File: src/rtl/fifo72togmii.sv
// fifo72togmii: pops 72-bit {ctl,data} words from a non-FWFT FIFO and serialises them onto GMII TX,
// enforcing an inter-frame gap and flagging mid-frame underruns with gmii_tx_er.
module fifo72togmii #(
    parameter logic [3:0] Ifg = 4'd12
) (
    input  logic        gmii_tx_clk,
    input  logic        sys_rst_n,
    input  logic [71:0] dout,
    input  logic        empty,
    output logic        rd_en,
    output logic        rd_clk,
    output logic        gmii_tx_en,
    output logic [7:0]  gmii_txd,
    output logic        gmii_tx_er,
    output logic        underrun
);
    typedef enum logic [2:0] {IDLE, SEND, ABORT, DROP, IFG} state_t;
    state_t      state;
    logic [71:0] nxt, cur;
    logic        nxt_valid, rd_pending;
    logic [2:0]  lane, last;
    logic [3:0]  ifg_cnt;
    logic        nxt_gap, nxt_tail, cur_tail;

    assign rd_clk   = gmii_tx_clk;
    assign rd_en    = sys_rst_n & !empty & !nxt_valid & !rd_pending;
    assign nxt_gap  = nxt[71:64] == 8'h00;
    assign nxt_tail = !nxt_gap && nxt[71:64] != 8'hFF;
    assign cur_tail = cur[71:64] != 8'hFF;

    // last lane sent is the one just below the lowest clear ctl bit
    always_comb begin
        last = 3'd7;
        for (int i = 7; i >= 1; i--)
            if (!cur[64+i]) last = 3'(i - 1);
    end

    always_ff @(posedge gmii_tx_clk or negedge sys_rst_n) begin
        if (!sys_rst_n) begin
            state      <= IDLE;
            nxt        <= '0;
            cur        <= '0;
            nxt_valid  <= 1'b0;
            rd_pending <= 1'b0;
            lane       <= '0;
            ifg_cnt    <= '0;
            gmii_tx_en <= 1'b0;
            gmii_txd   <= '0;
            gmii_tx_er <= 1'b0;
            underrun   <= 1'b0;
        end else begin
            rd_pending <= rd_en;
            gmii_tx_er <= 1'b0;
            underrun   <= 1'b0;
            case (state)
                IDLE: if (nxt_valid) begin
                    nxt_valid <= 1'b0;
                    if (!nxt_gap) begin
                        cur        <= nxt;
                        lane       <= '0;
                        gmii_txd   <= nxt[7:0];
                        gmii_tx_en <= 1'b1;
                        state      <= SEND;
                    end
                end
                SEND: if (lane != last) begin
                    lane     <= lane + 3'd1;
                    gmii_txd <= cur[{lane + 3'd1, 3'b000} +: 8];
                end else if (cur_tail || nxt_valid && nxt_gap) begin
                    nxt_valid  <= cur_tail ? nxt_valid : 1'b0;
                    gmii_tx_en <= 1'b0;
                    gmii_txd   <= '0;
                    ifg_cnt    <= Ifg - 4'd1;
                    state      <= IFG;
                end else if (nxt_valid) begin
                    nxt_valid <= 1'b0;
                    cur       <= nxt;
                    lane      <= '0;
                    gmii_txd  <= nxt[7:0];
                end else begin
                    gmii_txd   <= '0;
                    gmii_tx_er <= 1'b1;
                    underrun   <= 1'b1;
                    state      <= ABORT;
                end
                ABORT: begin
                    gmii_tx_en <= 1'b0;
                    state      <= DROP;
                end
                DROP: if (nxt_valid) begin
                    nxt_valid <= 1'b0;
                    if (nxt_gap || nxt_tail) begin
                        ifg_cnt <= Ifg - 4'd1;
                        state   <= IFG;
                    end
                end
                IFG: begin
                    ifg_cnt <= ifg_cnt - 4'd1;
                    state   <= ifg_cnt == 4'd0 ? IDLE : IFG;
                end
                default: state <= IDLE;
            endcase
            // capture has priority; a pending read implies nxt was empty, so it never collides with a consume
            if (rd_pending) begin
                nxt       <= dout;
                nxt_valid <= 1'b1;
            end
        end
    end
endmodule

File: config.mk
export PLATFORM = asap7
export DESIGN_NAME = fifo72togmii
export DESIGN_NICKNAME = d
export VERILOG_FILES = /design/src/rtl/fifo72togmii.sv
export SDC_FILE = /design/constraint.sdc
export NUM_CORES = 1
export LEC_CHECK = 0
export BUFFER_PORTS_ARGS = -buffer_cell BUFx2_ASAP7_75t_R
export CORE_AREA = 1 1 12.2 23.5
export CORNER = TC
export CTS_CLUSTER_DIAMETER = 5
export DETAILED_ROUTE_END_ITERATION = 12
export DIE_AREA = 0 0 13.2 24.5
export HOLD_SLACK_MARGIN = 2.0
export PLACE_DENSITY = 0.7
export SLEW_MARGIN = 20
export SYNTH_ARGS = -nofsm -noshare
export SYNTH_HDL_FRONTEND = slang
export SYNTH_SLANG_ARGS = --single-unit
File: constraint.sdc
# times in ps, capacitances in fF
create_clock -name gmii_tx_clk -period 940 [get_ports gmii_tx_clk]
set_input_delay 47 -clock gmii_tx_clk [delete_from_list [all_inputs] [get_ports gmii_tx_clk]]
set_output_delay 47 -clock gmii_tx_clk [all_outputs]
set_load 2 [all_outputs]
==> impl_metrics.csv, run 1 <==
group,metric,value,unit
detailed_routing,wl_per_cell,1.86,um
final_layout,nNetsFinal,1166,
clock_tree,postCtsSetupRepairBufs,0,
global_routing,use_m4,2.56,%
final_layout,area_growth,23.3,%
critical_path,end_kind,"primary output",
critical_path,worstPathArrival,574,ps
timing,hold_viol_final,0,
yosys,synthTopCellsByArea,"DFFASRHQNx1 (51%), OA211x2 (8.2%), AOI21x1 (7.3%)",
global_routing,grt_use_m2,19.2,%
min_path,min_path_cells,4,
timing,setup_tns,0,ps
timing,worstMarginPinSlew,302,ps
die,ios,88,
timing,whs,4.58,ps
timing,slew_violations,0,
timing,setup_viol,0,
yosys,yosysSeqAreaShare,51.2,%
global_routing,grt_busiest_layer,"M3",
clock_tree,cts_buffer_depth,2,
run,drv_cap,0,
die,core-area,249,sq um
yosys,ys_ff_latch,166,
yosys,synthesis.area,123,sq um
critical_path,critPathKind,"clk -> out",
detailed_routing,wl_m4,178,um
global_routing,use_m3,20.5,%
global_routing,grt_max_degree,107,
detailed_routing,drt_iter0_drc,220,
run_status,status,"complete, no violations",
pwr,irDropWorstVdd,5.24,mV
timing,relSlewSlack,5.54,%
detailed_routing,dr.pass1.iters,4,
clock_tree,clk_pin_slew,14,ps
critical_path,critical_path.max_fanout,16,
critical_path,startpoint_type,"clock port",
yosys,yosys.area.top_type,"DFFASRHQNx1",
detailed_routing,via_count,8541,
detailed_routing,via_per_inst,6.73,
detailed_routing,routed_wl,2.36,mm
yosys,synth_top_area_share,51.2,%
critical_path,crit_required,893,ps
yosys,yosys_warnings,1,
final_layout,drive_above_1_share,34.5,%
die,die_width,13.2,um
detailed_routing,final_antenna_net_count,0,
clock_tree,ctsHtreeMaxLevel,4,
timing,rsz0062_at_grt,"no",
global_routing,grt_pass1_vias,7978,
placed_design,place.gp.congestion,0.562,
yosys,ys.flop_type,"DFFASRHQNx1",
clock_tree,numCtsBuffers,17,
yosys,avgSynthCellArea,0.163,sq um
timing,clock-skew-final,6.74,ps
detailed_routing,dr_wl_m3,1.29,mm
yosys,async_flop_share,100,%
clock_tree,ctsResizeCount,0,
die,fp-row-count,83,
min_path,hold_class,"in -> reg",
detailed_routing,wl_m2,823,um
pwr,powerDensity,7260,nW/um^2
placed_design,dp_hpwl,1.63,mm
clock_tree,cts-root-buf,"BUFx8",
die,die_area,323,sq um
clock_tree,tritoncts,"done",
pwr,leakage,101,nW
critical_path,worst_r2r_path_depth,7,
die,die_h,24.5,um
global_routing,grt_overflow,0,
clock_tree,clk_latency,80,ps
global_routing,grt_pass1_wl,3.87,mm
yosys,postSynthCellCount,753,
detailed_routing,drc,0,
final_layout,diodes,0,
yosys,synth_cell_type_count,36,
global_routing,grt_util_all_layers,9.27,%
placed_design,portBuffers,87,
die,start_util,49.3,%
## critical path, cell delays in order
cell,delay (ps)
BUFx8,39
BUFx16f,35
BUFx2,23
## metrics by stage
step	instances	worst slack, ps	power [W]	utilization [%]	area [sq um]
3_3_place_gp	1110	405	0.000863	54.3	135
2_1_floorplan	918	405	0.000835	-	130
4_1_cts	1265	316	0.00110	60.6	151
3_5_place_dp	1110	405	0.000870	54.3	135
5_1_grt	1270	316	0.00114	60.8	152
6_report	1270	319	0.00110	60.8	152
## what timing repair did
item / in CTS / in global routing
hold buffers: 123 / 5
hold endpoints to repair: 110 / 6
endpoints found under the setup margin: 0 / 0
## where the power goes
| part | switching (W) | internal [W] |
|---|---|---|
| combinational | 0.000230 | 0.000187 |
| sequential | 0.000100 | 0.000357 |
| clock | 0.0000907 | 0.000135 |
| total | 0.000421 | 0.000679 |
## synth_stat cells, types with 2 or more instances
cell type	instances
DFFASRHQNx1	166
OA211x2	86
AND4x1	11
OAI21x1	68
AOI211x1	5
OR4x1	7
AOI21x1	77
INVx1	42
BUFx6f	19
OA33x2	6
AO32x1	2
NOR2x1	6
OR3x1	18
BUFx2	46
XNOR2x2	2
NAND2x1	79
INVx2	2
AOI22x1	3
OAI22x1	16
AND3x1	21
OR2x2	4
OA22x2	4
AO21x1	33
OA21x2	8
AND2x2	11
## cell type report
cell class | count | area [sq um]
Inverter | 44 | 2.00
Tie cell | 166 | 7.26
Tap cell | 166 | 4.84
Fill cell | 1263 | 97.8
Clock inverter | 11 | 0.904
Multi-Input combinational cell | 475 | 51.4
Timing Repair Buffer | 220 | 16.3
Clock buffer | 22 | 5.88
Sequential cell | 166 | 62.9
## worst paths after layout
check	from	endpoint	slack, ps
max in group asynchronous	sys_rst_n	nxt[20]$_DFFE_PN0P_	768
hold reg to reg	nxt[59]$_DFFE_PN0P_	nxt[59]$_DFFE_PN0P_	56
setup / recovery	gmii_tx_clk	rd_clk	319
hold / removal	dout[68]	nxt[68]$_DFFE_PN0P_	5
min in group asynchronous	sys_rst_n	ifg_cnt[1]$_DFFE_PN0P_	13
setup reg to reg	state[0]$_DFFE_PN0P_	cur[26]$_DFFE_PN0P_	420
## per-layer routing
metal  vias up  part of all wire [%]
M7           -                     0
M5           0                   2.6
M6           0                     0
M2        4822                    35
M3         459                    55
M1        3199                     -
M4          61                   7.5
## state kept, by name (all words and copies together), names as in the netlist
name / flops
gmii_tx_en: 1
nxt_valid: 1
underrun: 1
ifg_cnt: 4
gmii_txd: 8
rd_pending: 1
nxt: 72
state: 3
cur: 72
lane: 3
## cell families (layout without fill, tap and decap cells)
| kind of cell | after synthesis | in the layout | share of synthesized area [%] |
|---|---|---|---|
| AO/OA/AOI/OAI | 309 | 309 | 29.4 |
| flip-flops | 166 | 166 | 51.2 |
| AND/OR/NAND/NOR | 164 | 164 | 12.2 |
| buffers and inverters | 111 | 297 | 6.86 |
| XOR/XNOR | 2 | 2 | 0.261 |
| other | 1 | 166 | 0.0356 |
## placed cells by master (no fill, tap or decap), types with 7 or more instances in the layout
| master | netlist | routed |
|---|---|---|
| BUFx2 | 46 | 216 |
| DFFASRHQNx1 | 166 | 166 |
| TIEHIx1 | 1 | 166 |
| OA211x2 | 86 | 86 |
| NAND2x1 | 79 | 79 |
| AOI21x1 | 77 | 77 |
| OAI21x1 | 68 | 68 |
| INVx1 | 42 | 41 |
| AO21x1 | 33 | 33 |
| AND3x1 | 21 | 21 |
| OR3x1 | 18 | 18 |
| OAI22x1 | 16 | 16 |
| BUFx16f | 0 | 16 |
| AND4x1 | 11 | 11 |
| AND2x2 | 11 | 11 |
| OA21x2 | 8 | 8 |
| OR4x1 | 7 | 7 |
Power figures use the tool's default switching activity.
==> inputs of run 2 (changes only) <==
--- a/config.mk
+++ b/config.mk
@@ -5,14 +5,15 @@
 export SDC_FILE = /design/constraint.sdc
 export NUM_CORES = 1
 export LEC_CHECK = 0
+export ABC_AREA = 1
 export BUFFER_PORTS_ARGS = -buffer_cell BUFx2_ASAP7_75t_R
-export CORE_AREA = 1 1 12.2 23.5
+export CORE_AREA = 1 1 12.3 23.7
 export CORNER = TC
 export CTS_CLUSTER_DIAMETER = 5
 export DETAILED_ROUTE_END_ITERATION = 12
-export DIE_AREA = 0 0 13.2 24.5
+export DIE_AREA = 0 0 13.3 24.7
 export HOLD_SLACK_MARGIN = 2.0
-export PLACE_DENSITY = 0.7
+export PLACE_DENSITY = 0.72
 export SLEW_MARGIN = 20
 export SYNTH_ARGS = -nofsm -noshare
 export SYNTH_HDL_FRONTEND = slang
==> constraint.sdc (replaced) <==
# times in ps, capacitances in fF
create_clock -name gmii_tx_clk -period 510 [get_ports gmii_tx_clk]
set_input_delay 25.5 -clock gmii_tx_clk [delete_from_list [all_inputs] [get_ports gmii_tx_clk]]
set_output_delay 25.5 -clock gmii_tx_clk [all_outputs]
set_load 2 [all_outputs]
==> run 2 against run 1 <==
Net effect:
- global-route usage decreased by 0.096 points
- utilization increased by 4.4 points
- clock-buffer cell count up 6
- non-clock buffer count up 96
- cell area grew 8.3%
- register-to-register slack worse by 330 ps
- die area is 1.6% higher
- worst setup slack worse by 230 ps
- routed wire length down 0.25%
- final cell count rose by 16%
- combinational power rose by 140%
- hold slack gained 0.10 ps
==> impl_metrics.csv, run 2 <==
group,metric,value,unit
pwr,irDropWorstVdd,8.82,mV
die,core-area,252,sq um
detailed_routing,routed_wl,2.35,mm
critical_path,crit_required,563,ps
critical_path,worstPathArrival,470,ps
die,die_width,13.3,um
detailed_routing,dr.pass1.iters,3,
yosys,synth_top_cells_by_count,"NAND2x1 (184), DFFASRHQNx1 (166), INVx1 (114)",
die,die_area,329,sq um
timing,max_freq,2.40,GHz
yosys,synthTopCellsByArea,"DFFASRHQNx1 (51%), NAND2x1 (13%), OAI21x1 (9.1%)",
min_path,min_from,"dout[47]",
global_routing,grt_pass1_vias,8269,
clock_tree,numCtsBuffers,17,
clock_tree,postCtsSetupRepairBufs,0,
timing,post-route-period-util,81.7,%
critical_path,crit_buf_inv,2,
placed_design,place.gp.congestion,0.580,
clock_tree,cts-root-buf,"BUFx8",
placed_design,pre_cts_ws,99.7,ps
critical_path,worstPathCellList,"NOR2x1, AND4x1, NAND2x1, AOI21x1, INVx1, NOR2x2, BUFx6f, NAND2x1, OAI21x1",
min_path,hold_class,"in -> reg",
final_layout,nNetsFinal,1370,
detailed_routing,via_per_inst,5.82,
critical_path,cp_slowest_cell,"DFFASRHQNx1",
timing,relSlewSlack,37.2,%
yosys,yosys_warnings,1,
clock_tree,clk_latency,80,ps
run,drv_cap,0,
critical_path,crit_family,"simple AND/OR/NAND/NOR gates",
detailed_routing,via_count,8582,
yosys,yosysSeqAreaShare,50.5,%
pwr,swShare,39.3,%
critical_path,rr_startpoint,"cur[70]$_DFFE_PN0P_",
global_routing,grt_max_degree,139,
pwr,clockPowerShare,19.0,%
placed_design,dp_hpwl,1.59,mm
final_layout,multi_input_area,52.7,sq um
placed_design,placed_area,141,sq um
pwr,p_sw,0.000885,W
die,start_util,49.5,%
yosys,synth_top_area_share,50.5,%
placed_design,portBuffers,87,
clock_tree,ctsResizeCount,0,
pwr,powerDensity,13700,nW/um^2
critical_path,end_kind,"flip-flop",
final_layout,diodes,0,
final_layout,layout_commonest_cell,"BUFx2",
timing,rsz0062_at_grt,"no",
yosys,synth_cell_type_count,26,
clock_tree,ctsHtreeMaxLevel,4,
yosys,synthesis.area,125,sq um
clock_tree,hold_buffers,214,
timing,slew_violations,0,
min_path,min_path_cells,4,
critical_path,worst_r2r_path_depth,9,
pwr,finalPower,0.00225,W
global_routing,grt_pass1_wl,3.91,mm
pwr,pwr-share-comb,44.3,%
timing,setup_viol,0,
final_layout,drive_above_1_share,35.2,%
yosys,avgSynthCellArea,0.148,sq um
final_layout,final_cell_mix,"BUFx2 (306), NAND2x1 (184), DFFASRHQNx1 (166), TIEHIx1 (166), INVx1 (114)",
critical_path,startpoint_type,"flip-flop",
detailed_routing,wl_per_cell,1.60,um
detailed_routing,drt_iter0_drc,243,
die,die_h,24.7,um
clock_tree,cts_buffer_depth,2,
timing,whs,4.69,ps
critical_path,critPathKind,"reg -> reg",
detailed_routing,final_antenna_net_count,0,
die,ios,88,
yosys,postSynthCellCount,841,
run_status,status,"complete, no violations",
yosys,synth.most_common_cell,"NAND2x1",
critical_path,critical_path.max_fanout,34,
critical_path,regToRegSetupSlack,93,ps
yosys,yosys.area.top_type,"DFFASRHQNx1",
final_layout,area_growth,31.7,%
timing,worstMarginPinSlew,201,ps
timing,hold_viol_final,0,
yosys,async_flop_share,100,%
die,fp-row-count,83,
timing,finalCriticalPeriod,417,ps
global_routing,grt_util_all_layers,9.17,%
critical_path,rr_endpoint,"cur[69]$_DFFE_PN0P_",
timing,fin_ws,93.1,ps
final_layout,regArea,62.9,sq um
final_layout,fillers,1323,
critical_path,crit_path_frequent_cell,"NAND2x1",
clock_tree,tritoncts,"done",
detailed_routing,drc,0,
global_routing,grt_overflow,0,
pwr,p_int,0.00137,W
yosys,ys_ff_latch,166,
timing,setup_tns,0,ps
critical_path,cpPeakStageDelay,76,ps
pwr,leakage,112,nW
min_path,min_to,"nxt[47]$_DFFE_PN0P_",
timing,clock-skew-final,6.97,ps
clock_tree,clk_pin_slew,13,ps
pwr,seqPwrFrac,36.6,%
final_layout,final_area,164,sq um
final_layout,reg_top3,"cur (72), nxt (72), gmii_txd (8)",
yosys,ys.flop_type,"DFFASRHQNx1",
## run 2: worst max path at each step
stage	start	endpoint	slack [ps]	depth (start not counted)
after floorplan	cur[66]$_DFFE_PN0P_	cur[66]$_DFFE_PN0P_	181	11
after global placement	cur[68]$_DFFE_PN0P_	cur[36]$_DFFE_PN0P_	103	9
after detailed placement	cur[66]$_DFFE_PN0P_	cur[36]$_DFFE_PN0P_	100	9
after CTS	cur[70]$_DFFE_PN0P_	cur[68]$_DFFE_PN0P_	98	9
after global routing	cur[68]$_DFFE_PN0P_	cur[70]$_DFFE_PN0P_	77	9
final	cur[70]$_DFFE_PN0P_	cur[69]$_DFFE_PN0P_	93	9
## run 2: power groups by stage
stage	Sequential, W	Clock [W]	Combinational (W)
2_1_floorplan	0.000804	0.00000397	0.000811
3_3_place_gp	0.000831	0.00000397	0.000892
3_5_place_dp	0.000834	0.00000397	0.000901
4_1_cts	0.000826	0.000431	0.000993
5_1_grt	0.000839	0.000445	0.00105
6_report	0.000825	0.000428	0.000998
## run 2: kinds of logic (layout without fill, tap and decap cells)
logic type / after synthesis / in the layout / share of synthesized area [%]
simple gates: 256 / 256 / 18.5
other cells: 1 / 166 / 0.0351
xor+xnor: 3 / 3 / 0.386
flops: 166 / 166 / 50.5
buf+inv: 162 / 464 / 7.15
compound gates: 253 / 253 / 23.4
## run 2: metal layers
| metal | routed length (um) | global-route usage, % |
|---|---|---|
| M7 | 0 | 0 |
| M6 | 0 | 0 |
| M5 | 77 | 2.91 |
| M4 | 127 | 2.51 |
| M3 | 1370 | 21.4 |
| M2 | 774 | 17.6 |
## run 2: final cells by class
| cell class | count | share of cell area [%] |
|---|---|---|
| multi-input cells | 512 | 32.1 |
| flip-flops and latches | 166 | 38.3 |
| tie cells | 166 | 4.42 |
| well taps | 166 | 2.95 |
| clock inverters | 5 | 0.258 |
| inverters | 115 | 3.07 |
| repair buffers | 316 | 14.9 |
| clock buffers | 28 | 3.99 |
## run 2: stage by stage
step	util [%]	instances
finish	65.2	1474
global route	65.2	1474
CTS	64.8	1470
detailed placement	55.9	1224
global placement	55.9	1224
floorplan	-	1006
## run 2: worst min-delay path, delay by kind of cell
family / cells / cell delay [ps]
AO/OA/AOI/OAI: 1 / 22
buffers and inverters: 3 / 49
==> inputs of run 3 (changes only) <==
==> constraint.sdc (replaced) <==
# times in ps, capacitances in fF
create_clock -name gmii_tx_clk -period 350 [get_ports gmii_tx_clk]
set_input_delay 17.5 -clock gmii_tx_clk [delete_from_list [all_inputs] [get_ports gmii_tx_clk]]
set_output_delay 17.5 -clock gmii_tx_clk [all_outputs]
set_load 2 [all_outputs]
==> run 3 against run 2 <==
Net effect:
- the flow now finishes with violations (setup timing)
- via count grew 3.9%
- non-clock buffer count rose by 54
- cell area grew 7.0%
- clock-buffer cell count is 4 higher
- flip-flop and latch count stayed put
- die area did not move
- global-route usage grew 0.060 points
- worst setup slack got worse by 100 ps
- combinational power increased by 71%
- clock power rose by 70%
==> impl_metrics.csv, run 3 (synthesis gave the netlist of run 2 again) <==
group,metric,value,unit
detailed_routing,wl_m2,832,um
global_routing,grt_pass1_vias,8506,
timing,setup_viol,35,
timing,finalCriticalPeriod,359,ps
detailed_routing,final_antenna_net_count,0,
detailed_routing,routed_wl,2.51,mm
global_routing,grt_util_all_layers,9.23,%
die,die_h,24.7,um
critical_path,cpPeakStageDelay,72,ps
timing,hold_viol_final,0,
global_routing,grt_pass1_wl,3.96,mm
final_layout,drive_above_1_share,41.6,%
detailed_routing,dr.pass1.iters,4,
critical_path,cp-startpoint,"cur[70]$_DFFE_PN0P_",
critical_path,startpoint_type,"flip-flop",
critical_path,regToRegSetupSlack,-9,ps
critical_path,worstPathArrival,428,ps
detailed_routing,wl_m4,131,um
final_layout,nNetsFinal,1424,
clock_tree,cts_buffer_depth,2,
detailed_routing,wl_per_cell,1.64,um
clock_tree,cts-root-buf,"BUFx8",
global_routing,grt_overflow,0,
final_layout,fillers,1168,
die,start_util,49.5,%
critical_path,crit_path_frequent_cell,"NAND2x1",
final_layout,reg_top3,"cur (72), nxt (72), gmii_txd (8)",
min_path,hold_class,"in -> async",
critical_path,critPathKind,"reg -> reg",
die,die_area,329,sq um
placed_design,dp_hpwl,1.64,mm
timing,relSlewSlack,28.0,%
final_layout,layout_commonest_cell,"BUFx2",
placed_design,place.gp.congestion,0.570,
critical_path,worst_r2r_path_depth,14,
die,die_width,13.3,um
final_layout,regArea,62.9,sq um
timing,rsz0062_at_grt,"yes",
final_layout,multi_input_area,55.7,sq um
clock_tree,clk_latency,84,ps
timing,whs,6.56,ps
die,core-area,252,sq um
timing,slew_violations,0,
pwr,leakage,135,nW
detailed_routing,drt_iter0_drc,201,
timing,post-route-period-util,103,%
timing,worstMarginPinSlew,231,ps
placed_design,portBuffers,87,
critical_path,cp-endpoint,"cur[35]$_DFFE_PN0P_",
detailed_routing,via_per_inst,5.84,
critical_path,critical_path.max_fanout,14,
global_routing,grt_max_degree,106,
run_status,violations,"setup timing",
critical_path,worstPathCellList,"NOR2x1, INVx1, AOI21x1, NAND2x1, NAND2x1, NAND2x1, NOR2x1, AOI21x1, NOR2x2, BUFx6f, BUFx3, BUFx10, NAND2x1, OAI21x1",
critical_path,cp_slowest_cell,"DFFASRHQNx1",
clock_tree,numCtsBuffers,17,
timing,setup_tns,-182,ps
die,fp-row-count,83,
critical_path,end_kind,"flip-flop",
die,ios,88,
critical_path,rr_startpoint,"cur[70]$_DFFE_PN0P_",
timing,fin_ws,-9.09,ps
timing,max_freq,2.78,GHz
detailed_routing,via_count,8918,
final_layout,area_growth,41.0,%
pwr,irDropWorstVdd,11.6,mV
detailed_routing,dr_wl_m3,1.48,mm
clock_tree,ctsHtreeMaxLevel,4,
timing,clock-skew-final,11.9,ps
clock_tree,tritoncts,"done",
final_layout,final_cell_mix,"BUFx2 (311), DFFASRHQNx1 (166), TIEHIx1 (166)",
detailed_routing,drc,0,
final_layout,diodes,0,
critical_path,crit_required,419,ps
critical_path,rr_endpoint,"cur[35]$_DFFE_PN0P_",
run_status,status,"complete, but fails checks",
run,drv_cap,0,
clock_tree,clk_pin_slew,13,ps
pwr,powerDensity,20700,nW/um^2
run 3: cell types whose count changed in the layout (fill, tap and decap cells not counted), sizes merged:
cell / previous run / this run
BUF: 344 / 402
INV: 120 / 116
run 3: metal layers:
| metal | share of wire [%] | global-route usage, % | vias up |
|---|---|---|---|
| M1 | - | - | 3552 |
| M2 | 33 | 18.3 | 4990 |
| M3 | 59 | 21.4 | 319 |
| M4 | 5.2 | 2.41 | 57 |
| M5 | 2.6 | 2.69 | 0 |
| M6 | 0 | 0 | 0 |
| M7 | 0 | 0 | - |
run 3: final cells by class:
| cell class | count | area share [%] |
|---|---|---|
| tap | 166 | 2.76 |
| clock buffer | 32 | 4.67 |
| clock inverter | 1 | 0.0415 |
| sequential | 166 | 35.8 |
| timing repair buffer | 370 | 18.0 |
| multi-input combinational | 512 | 31.7 |
| inverter | 115 | 2.89 |
| tie | 166 | 4.13 |
run 3: power by group:
part	total [W]	internal [W]	switching (W)
Combinational	0.00171	0.000801	0.000911
Sequential	0.00119	0.000953	0.000238
Clock	0.000726	0.000488	0.000238
Total	0.00363	0.00224	0.00139
run 3: per-stage QoR:
stage | total power, W | util, % | instance area (sq um) | std cells | worst slack [ps]
3_5_place_dp | 0.00260 | 57.0 | 143 | 1249 | 8.92
3_3_place_gp | 0.00258 | 57.0 | 143 | 1249 | 13.5
2_1_floorplan | 0.00236 | - | 132 | 1006 | 21.4
5_1_grt | 0.00376 | 69.8 | 176 | 1528 | -19.2
6_report | 0.00363 | 69.8 | 176 | 1528 | -9.09
4_1_cts | 0.00346 | 66.7 | 168 | 1503 | 3.66
run 3: worst min path at each step:
stage / startpoint / end / slack (ps)
after CTS: dout[58] / nxt[58]$_DFFE_PN0P_ / 7
after detailed placement: sys_rst_n / cur[71]$_DFFE_PN0P_ / 31
final: sys_rst_n / nxt[71]$_DFFE_PN0P_ / 7
after global placement: sys_rst_n / cur[71]$_DFFE_PN0P_ / 31
after global routing: dout[60] / nxt[60]$_DFFE_PN0P_ / 7
after floorplan: sys_rst_n / cur[0]$_DFFE_PN0P_ / -4
run 3: repair_timing:
action,4_1_cts,5_1_grt
setup endpoints to repair,0,67
hold endpoints to repair,96,0
setup buffers,0,14
resized for setup,0,75
hold buffers,222,0
run 3: worst max-delay path: cells and delay by family (launching register included):
family / cells / cell delay [ps]
AND/OR/NAND/NOR: 7 / 131
buffers and inverters: 4 / 92
flip-flops: 1 / 72
AO/OA/AOI/OAI: 3 / 47
